===== src/rtl/mem_port_arbiter_if.sv =====
// Shared memory port bundle: IF and MEM requester handshakes, the memory-side port, and status.
interface mem_port_arbiter_if #(
  parameter int unsigned ADDR_W = 9,
  parameter int unsigned DATA_W = 32
) ();
  logic              if_req;
  logic [ADDR_W-1:0] if_addr;
  logic [DATA_W-1:0] if_rdata;
  logic              if_ready;

  logic              mem_req;
  logic              mem_rw;
  logic [1:0]        mem_size;
  logic              mem_se;
  logic [ADDR_W-1:0] mem_addr;
  logic [DATA_W-1:0] mem_wdata;
  logic [DATA_W-1:0] mem_rdata;
  logic              mem_ready;

  logic              port_en;
  logic              port_rw;
  logic [1:0]        port_size;
  logic              port_se;
  logic [ADDR_W-1:0] port_addr;
  logic [DATA_W-1:0] port_wdata;
  logic [DATA_W-1:0] port_rdata;

  logic              grant_mem;
  logic              busy;
  logic              stall_if;
  logic              stall_mem;

  // Arbiter side
  modport slave (
    input  if_req, if_addr, mem_req, mem_rw, mem_size, mem_se, mem_addr, mem_wdata,
           port_rdata,
    output if_rdata, if_ready, mem_rdata, mem_ready,
           port_en, port_rw, port_size, port_se, port_addr, port_wdata,
           grant_mem, busy, stall_if, stall_mem
  );

  // Requester / memory side
  modport master (
    output if_req, if_addr, mem_req, mem_rw, mem_size, mem_se, mem_addr, mem_wdata,
           port_rdata,
    input  if_rdata, if_ready, mem_rdata, mem_ready,
           port_en, port_rw, port_size, port_se, port_addr, port_wdata,
           grant_mem, busy, stall_if, stall_mem
  );
endinterface


===== src/rtl/mem_port_arbiter.sv =====
// Arbitrates the single memory port between instruction fetch and data access,
// holding the port for MEM_LAT cycles per grant and returning data with a one-cycle ready.
module mem_port_arbiter #(
  parameter int unsigned ADDR_W     = 9,
  parameter int unsigned DATA_W     = 32,
  parameter int unsigned MEM_LAT    = 2,
  parameter int unsigned MAX_STREAK = 4
) (
  input logic            clk,
  input logic            reset,
  mem_port_arbiter_if.slave bus
);

  localparam int unsigned CNT_W    = 3;
  localparam int unsigned STREAK_W = 4;

  localparam logic [1:0] S_IDLE = 2'd0;
  localparam logic [1:0] S_BUSY = 2'd1;
  localparam logic [1:0] S_DONE = 2'd2;

  logic [1:0]          state_q,      state_d;
  logic [CNT_W-1:0]    cnt_q,        cnt_d;
  logic [STREAK_W-1:0] streak_q,     streak_d;
  logic                port_en_q,    port_en_d;
  logic                port_rw_q,    port_rw_d;
  logic [1:0]          port_size_q,  port_size_d;
  logic                port_se_q,    port_se_d;
  logic [ADDR_W-1:0]   port_addr_q,  port_addr_d;
  logic [DATA_W-1:0]   port_wdata_q, port_wdata_d;
  logic [DATA_W-1:0]   if_rdata_q,   if_rdata_d;
  logic [DATA_W-1:0]   mem_rdata_q,  mem_rdata_d;
  logic                if_ready_q,   if_ready_d;
  logic                mem_ready_q,  mem_ready_d;
  logic                grant_mem_q,  grant_mem_d;
  logic                busy_q,       busy_d;
  logic                pick_mem_c;

  // MEM wins ties unless it has already starved a waiting fetch MAX_STREAK times
  assign pick_mem_c = bus.mem_req &
                      ~(bus.if_req & (streak_q == STREAK_W'(MAX_STREAK)));

  always_comb begin
    state_d      = state_q;
    cnt_d        = cnt_q;
    streak_d     = streak_q;
    port_en_d    = port_en_q;
    port_rw_d    = port_rw_q;
    port_size_d  = port_size_q;
    port_se_d    = port_se_q;
    port_addr_d  = port_addr_q;
    port_wdata_d = port_wdata_q;
    if_rdata_d   = if_rdata_q;
    mem_rdata_d  = mem_rdata_q;
    if_ready_d   = 1'b0;
    mem_ready_d  = 1'b0;
    grant_mem_d  = grant_mem_q;

    case (state_q)
      S_IDLE: begin
        if (bus.if_req | bus.mem_req) begin
          state_d     = S_BUSY;
          cnt_d       = CNT_W'(MEM_LAT - 1);
          port_en_d   = 1'b1;
          grant_mem_d = pick_mem_c;
          if (pick_mem_c) begin
            port_rw_d    = bus.mem_rw;
            port_size_d  = bus.mem_size;
            port_se_d    = bus.mem_se;
            port_addr_d  = bus.mem_addr;
            port_wdata_d = bus.mem_wdata;
            if (!bus.if_req)
              streak_d = '0;
            else if (streak_q >= STREAK_W'(MAX_STREAK))
              streak_d = STREAK_W'(MAX_STREAK);
            else
              streak_d = streak_q + STREAK_W'(1);
          end else begin
            port_rw_d    = 1'b0;
            port_size_d  = 2'b10;
            port_se_d    = 1'b0;
            port_addr_d  = bus.if_addr;
            port_wdata_d = '0;
            streak_d     = '0;
          end
        end
      end
      S_BUSY: begin
        if (cnt_q == '0) begin
          state_d   = S_DONE;
          port_en_d = 1'b0;
          // Writes leave the requester's read-data register untouched
          if (!port_rw_q) begin
            if (grant_mem_q) mem_rdata_d = bus.port_rdata;
            else             if_rdata_d  = bus.port_rdata;
          end
          if (grant_mem_q) mem_ready_d = 1'b1;
          else             if_ready_d  = 1'b1;
        end else begin
          cnt_d = cnt_q - CNT_W'(1);
        end
      end
      S_DONE:  state_d = S_IDLE;
      default: state_d = S_IDLE;
    endcase

    busy_d = (state_d != S_IDLE);
  end

  always_ff @(posedge clk) begin
    if (reset) begin
      state_q      <= S_IDLE;
      cnt_q        <= '0;
      streak_q     <= '0;
      port_en_q    <= 1'b0;
      port_rw_q    <= 1'b0;
      port_size_q  <= '0;
      port_se_q    <= 1'b0;
      port_addr_q  <= '0;
      port_wdata_q <= '0;
      if_rdata_q   <= '0;
      mem_rdata_q  <= '0;
      if_ready_q   <= 1'b0;
      mem_ready_q  <= 1'b0;
      grant_mem_q  <= 1'b0;
      busy_q       <= 1'b0;
    end else begin
      state_q      <= state_d;
      cnt_q        <= cnt_d;
      streak_q     <= streak_d;
      port_en_q    <= port_en_d;
      port_rw_q    <= port_rw_d;
      port_size_q  <= port_size_d;
      port_se_q    <= port_se_d;
      port_addr_q  <= port_addr_d;
      port_wdata_q <= port_wdata_d;
      if_rdata_q   <= if_rdata_d;
      mem_rdata_q  <= mem_rdata_d;
      if_ready_q   <= if_ready_d;
      mem_ready_q  <= mem_ready_d;
      grant_mem_q  <= grant_mem_d;
      busy_q       <= busy_d;
    end
  end

  assign bus.port_en    = port_en_q;
  assign bus.port_rw    = port_rw_q;
  assign bus.port_size  = port_size_q;
  assign bus.port_se    = port_se_q;
  assign bus.port_addr  = port_addr_q;
  assign bus.port_wdata = port_wdata_q;
  assign bus.if_rdata   = if_rdata_q;
  assign bus.mem_rdata  = mem_rdata_q;
  assign bus.if_ready   = if_ready_q;
  assign bus.mem_ready  = mem_ready_q;
  assign bus.grant_mem  = grant_mem_q;
  assign bus.busy       = busy_q;

  // Stalls gate the pipeline latches in the same cycle the request is pending
  assign bus.stall_if  = bus.if_req  & ~if_ready_q;
  assign bus.stall_mem = bus.mem_req & ~mem_ready_q;

endmodule

===== src/flat_wrapper.sv =====
// flat-port wrapper written by rule: the top's interface ports become plain ports
module mem_port_arbiter_flat 
#(
  parameter int unsigned ADDR_W     = 9,
  parameter int unsigned DATA_W     = 32,
  parameter int unsigned MEM_LAT    = 2,
  parameter int unsigned MAX_STREAK = 4
)
  (clk, reset, bus_if_req, bus_if_addr, bus_mem_req, bus_mem_rw, bus_mem_size, bus_mem_se, bus_mem_addr, bus_mem_wdata, bus_port_rdata, bus_if_rdata, bus_if_ready, bus_mem_rdata, bus_mem_ready, bus_port_en, bus_port_rw, bus_port_size, bus_port_se, bus_port_addr, bus_port_wdata, bus_grant_mem, bus_busy, bus_stall_if, bus_stall_mem);
  mem_port_arbiter_if #(.ADDR_W(ADDR_W), .DATA_W(DATA_W)) bus_i ();
  input logic clk;
  input logic reset;
  input wire logic [$bits(bus_i.if_req)-1:0] bus_if_req;
  input wire logic [$bits(bus_i.if_addr)-1:0] bus_if_addr;
  input wire logic [$bits(bus_i.mem_req)-1:0] bus_mem_req;
  input wire logic [$bits(bus_i.mem_rw)-1:0] bus_mem_rw;
  input wire logic [$bits(bus_i.mem_size)-1:0] bus_mem_size;
  input wire logic [$bits(bus_i.mem_se)-1:0] bus_mem_se;
  input wire logic [$bits(bus_i.mem_addr)-1:0] bus_mem_addr;
  input wire logic [$bits(bus_i.mem_wdata)-1:0] bus_mem_wdata;
  input wire logic [$bits(bus_i.port_rdata)-1:0] bus_port_rdata;
  output wire logic [$bits(bus_i.if_rdata)-1:0] bus_if_rdata;
  output wire logic [$bits(bus_i.if_ready)-1:0] bus_if_ready;
  output wire logic [$bits(bus_i.mem_rdata)-1:0] bus_mem_rdata;
  output wire logic [$bits(bus_i.mem_ready)-1:0] bus_mem_ready;
  output wire logic [$bits(bus_i.port_en)-1:0] bus_port_en;
  output wire logic [$bits(bus_i.port_rw)-1:0] bus_port_rw;
  output wire logic [$bits(bus_i.port_size)-1:0] bus_port_size;
  output wire logic [$bits(bus_i.port_se)-1:0] bus_port_se;
  output wire logic [$bits(bus_i.port_addr)-1:0] bus_port_addr;
  output wire logic [$bits(bus_i.port_wdata)-1:0] bus_port_wdata;
  output wire logic [$bits(bus_i.grant_mem)-1:0] bus_grant_mem;
  output wire logic [$bits(bus_i.busy)-1:0] bus_busy;
  output wire logic [$bits(bus_i.stall_if)-1:0] bus_stall_if;
  output wire logic [$bits(bus_i.stall_mem)-1:0] bus_stall_mem;
  assign bus_i.if_req = bus_if_req;
  assign bus_i.if_addr = bus_if_addr;
  assign bus_i.mem_req = bus_mem_req;
  assign bus_i.mem_rw = bus_mem_rw;
  assign bus_i.mem_size = bus_mem_size;
  assign bus_i.mem_se = bus_mem_se;
  assign bus_i.mem_addr = bus_mem_addr;
  assign bus_i.mem_wdata = bus_mem_wdata;
  assign bus_i.port_rdata = bus_port_rdata;
  assign bus_if_rdata = bus_i.if_rdata;
  assign bus_if_ready = bus_i.if_ready;
  assign bus_mem_rdata = bus_i.mem_rdata;
  assign bus_mem_ready = bus_i.mem_ready;
  assign bus_port_en = bus_i.port_en;
  assign bus_port_rw = bus_i.port_rw;
  assign bus_port_size = bus_i.port_size;
  assign bus_port_se = bus_i.port_se;
  assign bus_port_addr = bus_i.port_addr;
  assign bus_port_wdata = bus_i.port_wdata;
  assign bus_grant_mem = bus_i.grant_mem;
  assign bus_busy = bus_i.busy;
  assign bus_stall_if = bus_i.stall_if;
  assign bus_stall_mem = bus_i.stall_mem;
  mem_port_arbiter #(.ADDR_W(ADDR_W), .DATA_W(DATA_W), .MEM_LAT(MEM_LAT), .MAX_STREAK(MAX_STREAK)) u_core (.clk(clk), .reset(reset), .bus(bus_i));
endmodule

===== config.mk =====
export PLATFORM = ihp-sg13g2
export DESIGN_NAME = mem_port_arbiter_flat
export DESIGN_NICKNAME = d
export VERILOG_FILES = /design/src/rtl/mem_port_arbiter_if.sv /design/src/rtl/mem_port_arbiter.sv /design/src/flat_wrapper.sv
export SDC_FILE = /design/constraint.sdc
export NUM_CORES = 1
export LEC_CHECK = 0
export ABC_AREA = 1
export ABC_CLOCK_PERIOD_IN_PS = 3050
export BUFFER_PORTS_ARGS = -buffer_cell sg13g2_buf_2
export CAP_MARGIN = 20
export CELL_PAD_IN_SITES_DETAIL_PLACEMENT = 1
export CELL_PAD_IN_SITES_GLOBAL_PLACEMENT = 2
export CORE_UTILIZATION = 30
export CTS_BUF_LIST = sg13g2_buf_8
export DETAILED_ROUTE_END_ITERATION = 7
export GPL_TIMING_DRIVEN = 1
export HOLD_SLACK_MARGIN = 0.15
export PLACE_DENSITY = 0.74
export SLEW_MARGIN = 20
export SYNTH_ARGS = -nofsm -noshare
export SYNTH_HDL_FRONTEND = slang
export SYNTH_SLANG_ARGS = --single-unit

===== constraint.sdc =====
create_clock -name clk -period 3.05 [get_ports clk]
set_input_delay 0.4575 -clock clk [delete_from_list [all_inputs] [get_ports clk]]
set_output_delay 0.4575 -clock clk [all_outputs]
set_load 0.02 [all_outputs]

# Word-level counts from Yosys, hierarchy flattened
# Cells that the tools add are included.
dict set report totals {
  output_inout_bits 116
  input_bits 90
  word_cells 64
  register_bits 123
}
dict set report classes {
  n_reduce_logical 10
  n_eq_ne 5
  n_lt_le_gt_ge 1
  addsub 2
  n_bitwise 12
  muxes 19
}
# cell n
set op_table {}
lappend op_table {{$mux W32} 1}
lappend op_table {{$mux W4} 3}
lappend op_table {{$mux W9} 1}
lappend op_table {{$reduce_and A4 Y1} 2}
lappend op_table {{$not A1 Y1} 7}
lappend op_table {{$mux W1} 6}
lappend op_table {{$mux W2} 3}
lappend op_table {{$mux W3} 2}
lappend op_table {{$pmux W3 S2} 1}
lappend op_table {{$reduce_and A3 Y1} 2}
lappend op_table {{$add A4 B1 Y4 const B} 1}
lappend op_table {{$and A1 B1 Y1} 4}
lappend op_table {{$eq A4 B3 Y1 const B} 1}
lappend op_table {{$ge A4 B3 Y1 const B} 1}
lappend op_table {{$ne A2 B1 Y1 const B} 2}
lappend op_table {{$pmux W2 S2} 1}
lappend op_table {{$reduce_bool A2 Y1} 2}
lappend op_table {{$logic_not A3 Y1} 1}
lappend op_table {{$reduce_or A3 Y1} 1}
lappend op_table {{$sub A3 B1 Y3 const B} 1}
lappend op_table {{$eq A2 B1 Y1 const B} 1}
lappend op_table {{$logic_not A2 Y1} 1}
lappend op_table {{$ne A2 B2 Y1 const B} 1}
lappend op_table {{$pmux W1 S2} 1}
lappend op_table {{2 further kinds} 2}

# Longest topological paths before layout
# Gate-level depths: netlist of the first run.
dict set report logic_depth {
  depth_word 5
  depth_mapped 9
}

# Least setup slack after synthesis of the first run
# Ideal clock, no wire load.
dict set report synth_timing {
  kind {in2reg}
  from {input port bus_if_req}
  to {register u_core.port_wdata_q[0], in the netlist u_core.bus.port_wdata[0]}
  path_stages 8
  setup_slack_ns 1.878
  arrival_time_ns 1.046
  path_buffers 2
  setup_time_ns 0.126
  path_cell_list {nor2_1 nor3_2 inv_2 nor2_2 buf_8 buf_8 nand2_1 a21oi_1}
}
dict set report synth_between {
  elab_chain_len 4
}
# item line_no
set synth_rtl {}
lappend synth_rtl {{from (decl)} flat_wrapper.sv:13} ;# input wire logic [$bits(bus_i.if_req)-1:0] bus_if_req;
lappend synth_rtl {{$and A1 B1 Y1} mem_port_arbiter.sv:40} ;# ~(bus.if_req & (streak_q == STREAK_W'(MAX_STREAK)));
lappend synth_rtl {{$not A1 Y1} mem_port_arbiter.sv:40}
lappend synth_rtl {{$and A1 B1 Y1} mem_port_arbiter.sv:39} ;# assign pick_mem_c = bus.mem_req &
lappend synth_rtl {{$mux W32} mem_port_arbiter.sv:65} ;# if (pick_mem_c) begin
lappend synth_rtl {{to (signal assigned)} mem_port_arbiter.sv:135} ;# port_wdata_q <= port_wdata_d;
lappend synth_rtl {{to (decl)} mem_port_arbiter.sv:29} ;# logic [DATA_W-1:0] port_wdata_q, port_wdata_d;
# Parallel ways exist; a longest one is shown, timed or not.
# A chain may end at the register's enable or synchronous reset.

# Worst setup path after layout of the first run
dict set report layout_timing {
  from {register u_core.state_q[0]}
  to {register u_core.if_rdata_q[0], in the netlist u_core.bus.if_rdata[0]}
}
dict set report layout_between {
  elab_chain_len 2
}
# item line_no
set layout_rtl {}
lappend layout_rtl {{from (decl)} mem_port_arbiter.sv:21} ;# logic [1:0] state_q, state_d;
lappend layout_rtl {{from (signal assigned)} mem_port_arbiter.sv:127} ;# state_q <= state_d;
lappend layout_rtl {{$eq A2 B1 Y1} mem_port_arbiter.sv:58} ;# case (state_q)
lappend layout_rtl {{$reduce_and A4 Y1 (no line)} -}
lappend layout_rtl {{to (signal assigned)} mem_port_arbiter.sv:136} ;# if_rdata_q <= if_rdata_d;
lappend layout_rtl {{to (decl)} mem_port_arbiter.sv:30} ;# logic [DATA_W-1:0] if_rdata_q, if_rdata_d;
# No other way between the ends.

==> impl_metrics.ini, run 1 <==
[clock_network]
postCtsSetupBuffers = 0
ctsResizeCount = 0
htreeDepth = 5
cts_tree = built
worstSkewPairLatency_ns = 0.30
cts.path.max_buffers = 3
ctsHoldBuffers = 0
cts_sinks = 122
cts.clk_slew.worst_paths_ns = 0.02
cts-root-buf = buf_8
cts_buffers = 49

[drt]
wl_metal2_um = 14400
vias_per_cell = 4.87
num_vias = 5167
ant_nets = 0
drcViolationCount = 0
drtIter0Drc = 139
route.detailed.wl_per_inst_um = 25.9
routed_wirelength_um = 27500
wl_metal3_um = 13000
wl_metal4_um = 42
drt_pre_antenna_iters = 4

[die]
io-pin-count = 206
rows = 49
tap_cells = 0
die_w_um = 225
die_h_um = 225
core_area_um2 = 35100
initial_core_util_pct = 30.9
design.die.area_um2 = 50700

[synthesis]
syn_inst = 664
synth_seq_area_share_pct = 55.0
synthesis.area_um2 = 10900
yosysTopAreaCell = dfrbpq_1
syn_avg_cell_area_um2 = 16.4
ys_ff_latch = 122
yosys-top-cells-area = dfrbpq_1, nand2_1, nand2b_2
ys_warn_count = 1
yosys.area.top_type_share_pct = 55.0
ys_types = 21

[power]
powerDensity_nw_per_um2 = 320
worst_ir_drop_vdd_mv = 6.50
total_power_w = 0.00471
leakage_nw = 1270

[final_layout]
final_cells = 1061
n_fill_cell = 2519
multiInputGateArea_um2 = 4140
antennaDiodeCount = 0
drive_gt1_share_pct = 30.3
area_delta_synth_final_pct = 35.7
seq_area_um2 = 5980
nets = 1147

[grt]
grt_max_degree = 17
grt_pass1_wl_um = 41600
grt_pass1_vias = 5913
grt_remaining_overflow = 0
antenna_found_initial = 0
track_usage_pct = 7.25

[critical_path]
cpMostUsedCell = buf_1
r2r_end = u_core.bus.if_rdata[0]
critical_path_class = reg -> reg
cp_data_required_time_ns = 3.23
path_buf_inv = 5
critPathMaxFanout = 8
slowest_delay_ns = 0.25
critPathTopFamily = buffers and inverters
end_kind = register
r2r_cells = 10
cp-start-kind = register
cp_data_arrival_time_ns = 1.93
crit_slowest_cell = nor3_2
regToRegSetupSlack_ns = 1.30
reg2reg_from = u_core.state_q[0]
path_cells = inv_2 -> nor2_2 -> inv_1 -> nor3_2 -> buf_1 -> nand2_2 -> buf_1 -> buf_1 -> nand2b_1 -> nor2b_1

[run]
drv_cap = 0

[timing]
fin_hold_ws_ns = 0.303
max_freq_mhz = 572
fin_tns_setup_ns = 0
finalSetupViolCount = 0
period_minus_slack_ns = 1.75
worst_slew_pin_slew_ns = 0.291
drv_fanout = 1
relSlewSlack_pct = 88.4
worst_slack_ns = 1.30
period_share_pct = 57.3
drv_slew = 0
rsz0062_at_grt = false
fin_skew_ns = 0.00481
hold_viol_final = 0

[min_path]
min_path_cells = 2
holdPathEnd = u_core.bus.port_wdata[3]
hold_class = reg -> reg
min_from = u_core.bus.port_wdata[3]

[place]
gp_congestion = 0.555
portBuffers = 205
dp_worst_setup_slack_ns = 1.04
dp_hpwl_um = 22100
dp.cells = 1006

[status]
outcome = complete, but fails checks
violations = fanout limit
[routing by layer]
metal / vias up / track usage, % / part of all wire, %
Metal2: 2292 / 17.0 / 52
Metal1: 2865 / - / -
Metal3: 10 / 12.4 / 47
Metal4: 0 / 0 / 0.15
Metal5: - / 0 / 0
[worst max-delay path by stage]
stage / from / end / slack, ns / cells after the start
final: u_core.state_q[0] / u_core.bus.if_rdata[0] / 1.30 / 10
after global routing: u_core.state_q[0] / u_core.bus.if_rdata[0] / 1.05 / 10
after CTS: u_core.state_q[0] / u_core.bus.if_rdata[0] / 1.24 / 10
after detailed placement: bus_if_req / u_core.bus.port_wdata[21] / 1.04 / 10
after global placement: bus_if_req / u_core.bus.port_wdata[21] / 1.15 / 10
after floorplan: bus_if_req / u_core.bus.port_wdata[0] / 1.88 / 8
[area by class of cell]
cell class	count	area share (%)
clock buffers	49	7.84
flip-flops and latches	122	40.6
inverters	45	1.69
multi-input cells	452	28.1
tie cells	122	6.01
clock inverters	6	0.222
repair buffers	265	15.6
[power breakdown]
part | switching (W) | internal [W]
sequential | 0.0000465 | 0.00234
clock | 0.000556 | 0.00118
combinational | 0.000336 | 0.000258
[stage by stage]
step,utilization [%],cell area [um^2]
after floorplan,-,11700
after global placement,38.6,13500
after detailed placement,38.6,13500
after CTS,42.0,14700
after global routing,42.0,14700
final,42.0,14700
[placed cells by master, fill, tap and decap left out, types with 49 or more instances in the layout]
cell	synthesis	routed
tiehi	1	122
buf_2	7	205
nand2b_2	60	60
a21oi_1	64	64
nand2_1	159	159
inv_1	43	49
buf_1	21	60
nand3_1	66	66
dfrbpq_1	122	122
nor2b_1	67	67
buf_8	4	49
[registers in the layout, summed over array words and instances, names as in the netlist, 2 cells and up]
name                   cells
u_core.bus.port_addr       9
u_core.cnt_q               3
u_core.bus.if_rdata       32
u_core.bus.port_wdata     32
u_core.bus.mem_rdata      32
u_core.streak_q            3
u_core.bus.port_size       2
u_core.state_q             2
[synth_stat cells]
library cell	instances
a21oi_1	64
and2_1	1
buf_1	21
buf_2	7
buf_4	12
buf_8	4
dfrbpq_1	122
inv_1	43
inv_2	2
nand2_1	159
nand2_2	2
nand2b_1	4
nand2b_2	60
nand3_1	66
nor2_1	10
nor2_2	2
nor2b_1	67
nor3_1	3
nor3_2	2
o21ai_1	12
tiehi	1
[tightest hold or removal path, stage by stage (launching register included)]
cell      delay, ns
dfrbpq_1       0.17
nand2_1        0.04
a21oi_1        0.05
[cell families (layout without fill, tap and decap cells)]
| family | after synthesis | after routing | share of synthesized area, % |
|---|---|---|---|
| other cells | 1 | 122 | 0.0668 |
| flops | 122 | 122 | 55.0 |
| compound gates | 76 | 76 | 6.35 |
| simple gates | 376 | 376 | 31.8 |
| buf+inv | 89 | 365 | 6.75 |
(Power assumes the default switching activity.)
==> run 2: changes to the inputs <==
ABC_AREA = 0   (was 1)
ABC_CLOCK_PERIOD_IN_PS = 1600   (was 3050)
PLACE_DENSITY = 0.77   (was 0.74)
clock period = 1.6 ns   (was 3.05 ns; I/O delays follow)
==> run 2 against run 1 <==
Against the previous run: the run still ends with fanout limit unresolved; clock skew down 0.0013 ns; worst setup slack worse by 1.2 ns; sequential power up 87%; die area down 4.7%; critical path type is now in -> reg; largest cell class unchanged.
==> impl_metrics.ini, run 2 <==
[critical_path]
cp_data_arrival_time_ns = 1.64
path_cells = dlygate4sd3_1 -> buf_2 -> buf_1 -> buf_1 -> a221oi_1 -> dlygate4sd3_1
critPathMaxFanout = 8
slowest_delay_ns = 0.40
critical_path_class = in -> reg
cp_data_required_time_ns = 1.78
end_kind = register
path_buf_inv = 5
critPathTopFamily = buffers and inverters
crit_slowest_cell = dlygate4sd3_1
path_depth = 6
cp-start-kind = primary input
r2r_cells = 7

[final_layout]
area_delta_synth_final_pct = 50.1
antennaDiodeCount = 0
nets = 1130
drive_gt1_share_pct = 32.2
final_cell_mix = buf_2, nand2_1, dfrbpq_1, tiehi, a21oi_1
layout_commonest_cell = buf_2
stdcell_area_um2 = 15400
fin_util_pct = 46.1

[timing]
fin_skew_ns = 0.00350
worst_slew_pin_slew_ns = 0.260
max_freq_mhz = 684
drv_slew = 0
fin_tns_setup_ns = 0
period_minus_slack_ns = 1.46
finalSetupViolCount = 0
fin_hold_ws_ns = 0.177
hold_viol_final = 0
rsz0062_at_grt = false
drv_fanout = 1
relSlewSlack_pct = 89.6
period_share_pct = 91.3

[drt]
drtIter0Drc = 240
vias_per_cell = 5.01
drt_pre_antenna_iters = 4
route.detailed.wl_per_inst_um = 26.0
ant_nets = 0
num_vias = 5229
routed_wirelength_um = 27200
drcViolationCount = 0

[synthesis]
ys_types = 31
synthTopCellsByCount = nand2_1, dfrbpq_1, a21oi_1
syn_inst = 562
yosys.area.top_type_share_pct = 58.2
yosysTopAreaCell = dfrbpq_1
syn_avg_cell_area_um2 = 18.3
yosys-top-cells-area = dfrbpq_1, nand2_1, a21oi_1
ys_warn_count = 1
synth_most_common_cell = nand2_1
ys_ff_latch = 122
synthFlopType = dfrbpq_1
synth_seq_area_share_pct = 58.2
synthesis.area_um2 = 10300

[power]
worst_ir_drop_vdd_mv = 12.0
total_power_w = 0.00878
leakage_nw = 1140
powerDensity_nw_per_um2 = 570

[place]
gp_congestion = 0.539
dpl-instance-area_um2 = 12900
portBuffers = 205
dp_hpwl_um = 20400

[die]
initial_core_util_pct = 30.7
rows = 48
design.die.area_um2 = 48400
core_area_um2 = 33400
die_h_um = 220
die_w_um = 220
tap_cells = 0
io-pin-count = 206

[clock_network]
cts.clk_slew.worst_paths_ns = 0.02
cts.path.max_buffers = 3
htreeDepth = 5
cts_buffers = 49
cts-root-buf = buf_8
cts_sinks = 122
cts_tree = built
worstSkewPairLatency_ns = 0.30
postCtsSetupBuffers = 0

[grt]
grt.busiest_layer = Metal2
grt_pass1_vias = 6016
grtUsagemetal3_pct = 12.2
grt_max_degree = 17
antenna_found_initial = 0
metal4_usage_pct = 0.136
metal2_usage_pct = 18.6
track_usage_pct = 7.57
grt_remaining_overflow = 0
grt_pass1_wl_um = 41800

[status]
violations = fanout limit
outcome = complete, but fails checks

[min_path]
min_path_cells = 3
hold_class = in -> reg

[run]
drv_cap = 0
-- run 2: cell count changes in the layout (fill, tap and decap cells not counted), sizes merged, moves of 9 or more --
cell	change
o21ai	-9
nand2	+17
nand3	-30
a221oi	+10
dlygate4sd3	+81
a21oi	+52
inv	-33
nand2b	-60
nor2b	-62
-- run 2: worst min-delay path: stages --
cell and delay, ns:
buf_2 0.06, a21oi_1 0.07, a221oi_1 0.06
-- run 2: per-layer routing --
layer / routed length, um / vias to the layer above / share of wire (%)
Metal1: - / 2827 / -
Metal5: 0 / - / 0
Metal3: 12000 / 43 / 44
Metal2: 14800 / 2359 / 54
Metal4: 336 / 0 / 1.2
-- run 2: timing repair --
item	in CTS	in global routing
endpoints found under the hold margin	109	0
endpoints found under the setup margin	0	4
hold buffers	81	0
resized for setup	0	5
-- run 2: worst paths after layout --
kind	from	to	slack [ns]
hold / removal	bus_mem_addr[3]	u_core.bus.port_addr[3]	0.18
hold reg to reg	u_core.bus.port_wdata[30]	u_core.bus.port_wdata[30]	0.29
setup / recovery	reset	u_core.bus.port_addr[0]	0.14
setup reg to reg	u_core.streak_q[2]	u_core.bus.port_addr[0]	0.16
-- run 2: cells by family after synthesis --
family	Yosys count	synth area share, %
compound gates	131	13.8
buf+inv	58	7.60
flops	122	58.2
other cells	1	0.0707
simple gates	250	20.3
-- run 2: power breakdown --
part           internal, W  switching (W)
clock network      0.00225        0.00107
registers          0.00439      0.0000704
logic             0.000445       0.000566
-- run 2: final cells by class --
class                   instances  area, um^2
fillers                      2338       18000
flip-flops and latches        122        5980
repair buffers                352        3780
multi-input cells             381        3500
clock buffers                  49        1160
tie cells                     122         885
inverters                      12        65.3
clock inverters                 6        32.7
-- run 2: through the flow --
stage	setup WS [ns]	std cells
floorplan	0.646	683
global route	0.00811	1044
CTS	0.0201	1044
detailed placement	0.299	908
global placement	0.303	908
finish	0.139	1044
==> run 3: changes to the inputs <==
ABC_AREA = 1   (was 0)
GPL_ROUTABILITY_DRIVEN = 0   (was unset)
==> run 3 against run 2 <==
Against the previous run: largest cell class unchanged; sequential power increased by 2%; register-to-register slack about the same; non-clock buffer count decreased by 20; the flow still finishes with violations (fanout limit); hold slack improved by 0.0024 ns; clock power about the same; routed wire length increased by 7.7%; critical endpoint is now u_core.bus.port_addr[2]; final area increased by 2.2%; cell count increased by 8.0%; clock skew increased by 0.0020 ns; critical path type unchanged.
==> impl_metrics.ini, run 3 (synthesis gave the netlist of run 1 again) <==
[status]
outcome = complete, but fails checks
violations = fanout limit

[drt]
wl_metal3_um = 13600
num_vias = 5484
drtIter0Drc = 170
highest_layer = Metal4
wl_metal4_um = 223
drt_pre_antenna_iters = 4
drcViolationCount = 0
wl_metal2_um = 15400
vias_per_cell = 4.86
routed_wirelength_um = 29300
route.detailed.wl_per_inst_um = 25.9
ant_nets = 0

[critical_path]
cp_data_required_time_ns = 1.78
r2r_cells = 8
regToRegSetupSlack_ns = 0.16
cp-start-kind = primary input
cp_data_arrival_time_ns = 1.67
slowest_delay_ns = 0.37
path_cells = dlygate4sd3_1 -> buf_2 -> inv_2 -> buf_1 -> buf_1 -> o21ai_1 -> a21oi_1 -> dlygate4sd3_1
r2r_end = u_core.bus.port_se
critPathMaxFanout = 6
reg2reg_from = u_core.state_q[0]
crit_slowest_cell = dlygate4sd3_1
end_kind = register
critical_path_class = in -> reg

[clock_network]
cts-root-buf = buf_8
htreeDepth = 5
cts_sinks = 122
cts.clk_slew.worst_paths_ns = 0.02
cts_tree = built
worstSkewPairLatency_ns = 0.30
cts.path.max_buffers = 3
cts_buffers = 49

[min_path]
min_path_cells = 3
hold_class = in -> reg
holdPathEnd = u_core.bus.port_addr[0]
min_from = bus_if_addr[0]

[final_layout]
area_delta_synth_final_pct = 44.9
drive_gt1_share_pct = 29.3
n_fill_cell = 2505
antennaDiodeCount = 0
final_cells = 1128
final_cell_mix = buf_2, nand2_1, dfrbpq_1, tiehi, nor2b_1
layout_commonest_cell = buf_2
stdcell_area_um2 = 15700
nets = 1214

[timing]
drv_slew = 0
worst_slew_pin_slew_ns = 0.264
period_minus_slack_ns = 1.49
max_freq_mhz = 673
finalSetupViolCount = 0
fin_hold_ws_ns = 0.179
period_share_pct = 92.9
relSlewSlack_pct = 89.5
drv_fanout = 1
fin_tns_setup_ns = 0
fin_skew_ns = 0.00545
rsz0062_at_grt = false
hold_viol_final = 0

[grt]
grt_pass1_vias = 6244
antenna_found_initial = 0
grt_max_degree = 17
grt_remaining_overflow = 0
track_usage_pct = 7.75
grt_pass1_wl_um = 44500

[die]
io-pin-count = 206
die_h_um = 225
core_area_um2 = 35100
design.die.area_um2 = 50700
die_w_um = 225
tap_cells = 0
rows = 49
initial_core_util_pct = 30.9

[place]
dp.cells = 1016
portBuffers = 205
dpl-instance-area_um2 = 13600
dp_hpwl_um = 22300

[power]
powerDensity_nw_per_um2 = 581
worst_ir_drop_vdd_mv = 12.6
leakage_nw = 1210

[run]
drv_cap = 0
[run 3: cell types whose count changed in the layout (fill, tap and decap cells not counted), moves of 26 or more]
cell           before  now
nand2_2            30    3
a21oi_2            30    0
inv_1              18   48
nor2b_1             3   67
dlygate4sd3_1      81   55
nand2b_2            1   60
nand3_1            36   66
[run 3: how the worst max path moves through the flow]
stage / start / end / slack (ns) / cells after the start
floorplan: u_core.state_q[0] / u_core.bus.if_rdata[4] / 0.62 / 9
global placement: u_core.state_q[0] / u_core.bus.mem_rdata[9] / 0.27 / 10
detailed placement: u_core.state_q[0] / u_core.bus.mem_rdata[9] / 0.25 / 10
CTS: reset / u_core.bus.port_addr[2] / 0.02 / 8
global route: u_core.streak_q[0] / u_core.bus.port_se / 0.03 / 9
finish: reset / u_core.bus.port_addr[2] / 0.11 / 8
[run 3: worst max-delay path, delay by kind of cell]
family / cells / cell delay, ns
buf+inv: 6 / 1.29
compound gates: 2 / 0.13
[run 3: final cells by class]
cell class / count / area (um^2) / share of cell area [%]
Clock buffer: 49 / 1160 / 7.34
Clock inverter: 6 / 32.7 / 0.208
Inverter: 45 / 250 / 1.59
Multi-Input combinational cell: 452 / 4150 / 26.3
Sequential cell: 122 / 5980 / 38.0
Tie cell: 122 / 885 / 5.63
Timing Repair Buffer: 332 / 3290 / 20.9
[run 3: stage by stage]
stage	total power (W)	util, %	worst slack (ns)
global route	0.00952	44.8	0.0251
CTS	0.00922	44.7	0.0231
global placement	0.00574	38.8	0.268
detailed placement	0.00574	38.8	0.246
floorplan	0.00531	-	0.619
finish	0.00914	44.8	0.114
[run 3: timing repair]
action                                  CTS  global route
resized for setup                         0             2
endpoints found under the setup margin    0             3
hold endpoints to repair                 46             2
hold buffers                             53             2
setup buffers                             0             2
[run 3: power breakdown]
part           switching (W)  internal (W)  total [W]
Sequential         0.0000873       0.00446    0.00454
Combinational       0.000666      0.000586    0.00125
Clock                0.00110       0.00225    0.00334
[run 3: per-layer routing]
layer	vias to the layer above	GRT usage, %
Metal5	-	0
Metal4	0	0
Metal3	36	12.9
Metal2	2446	18.6
Metal1	3002	-
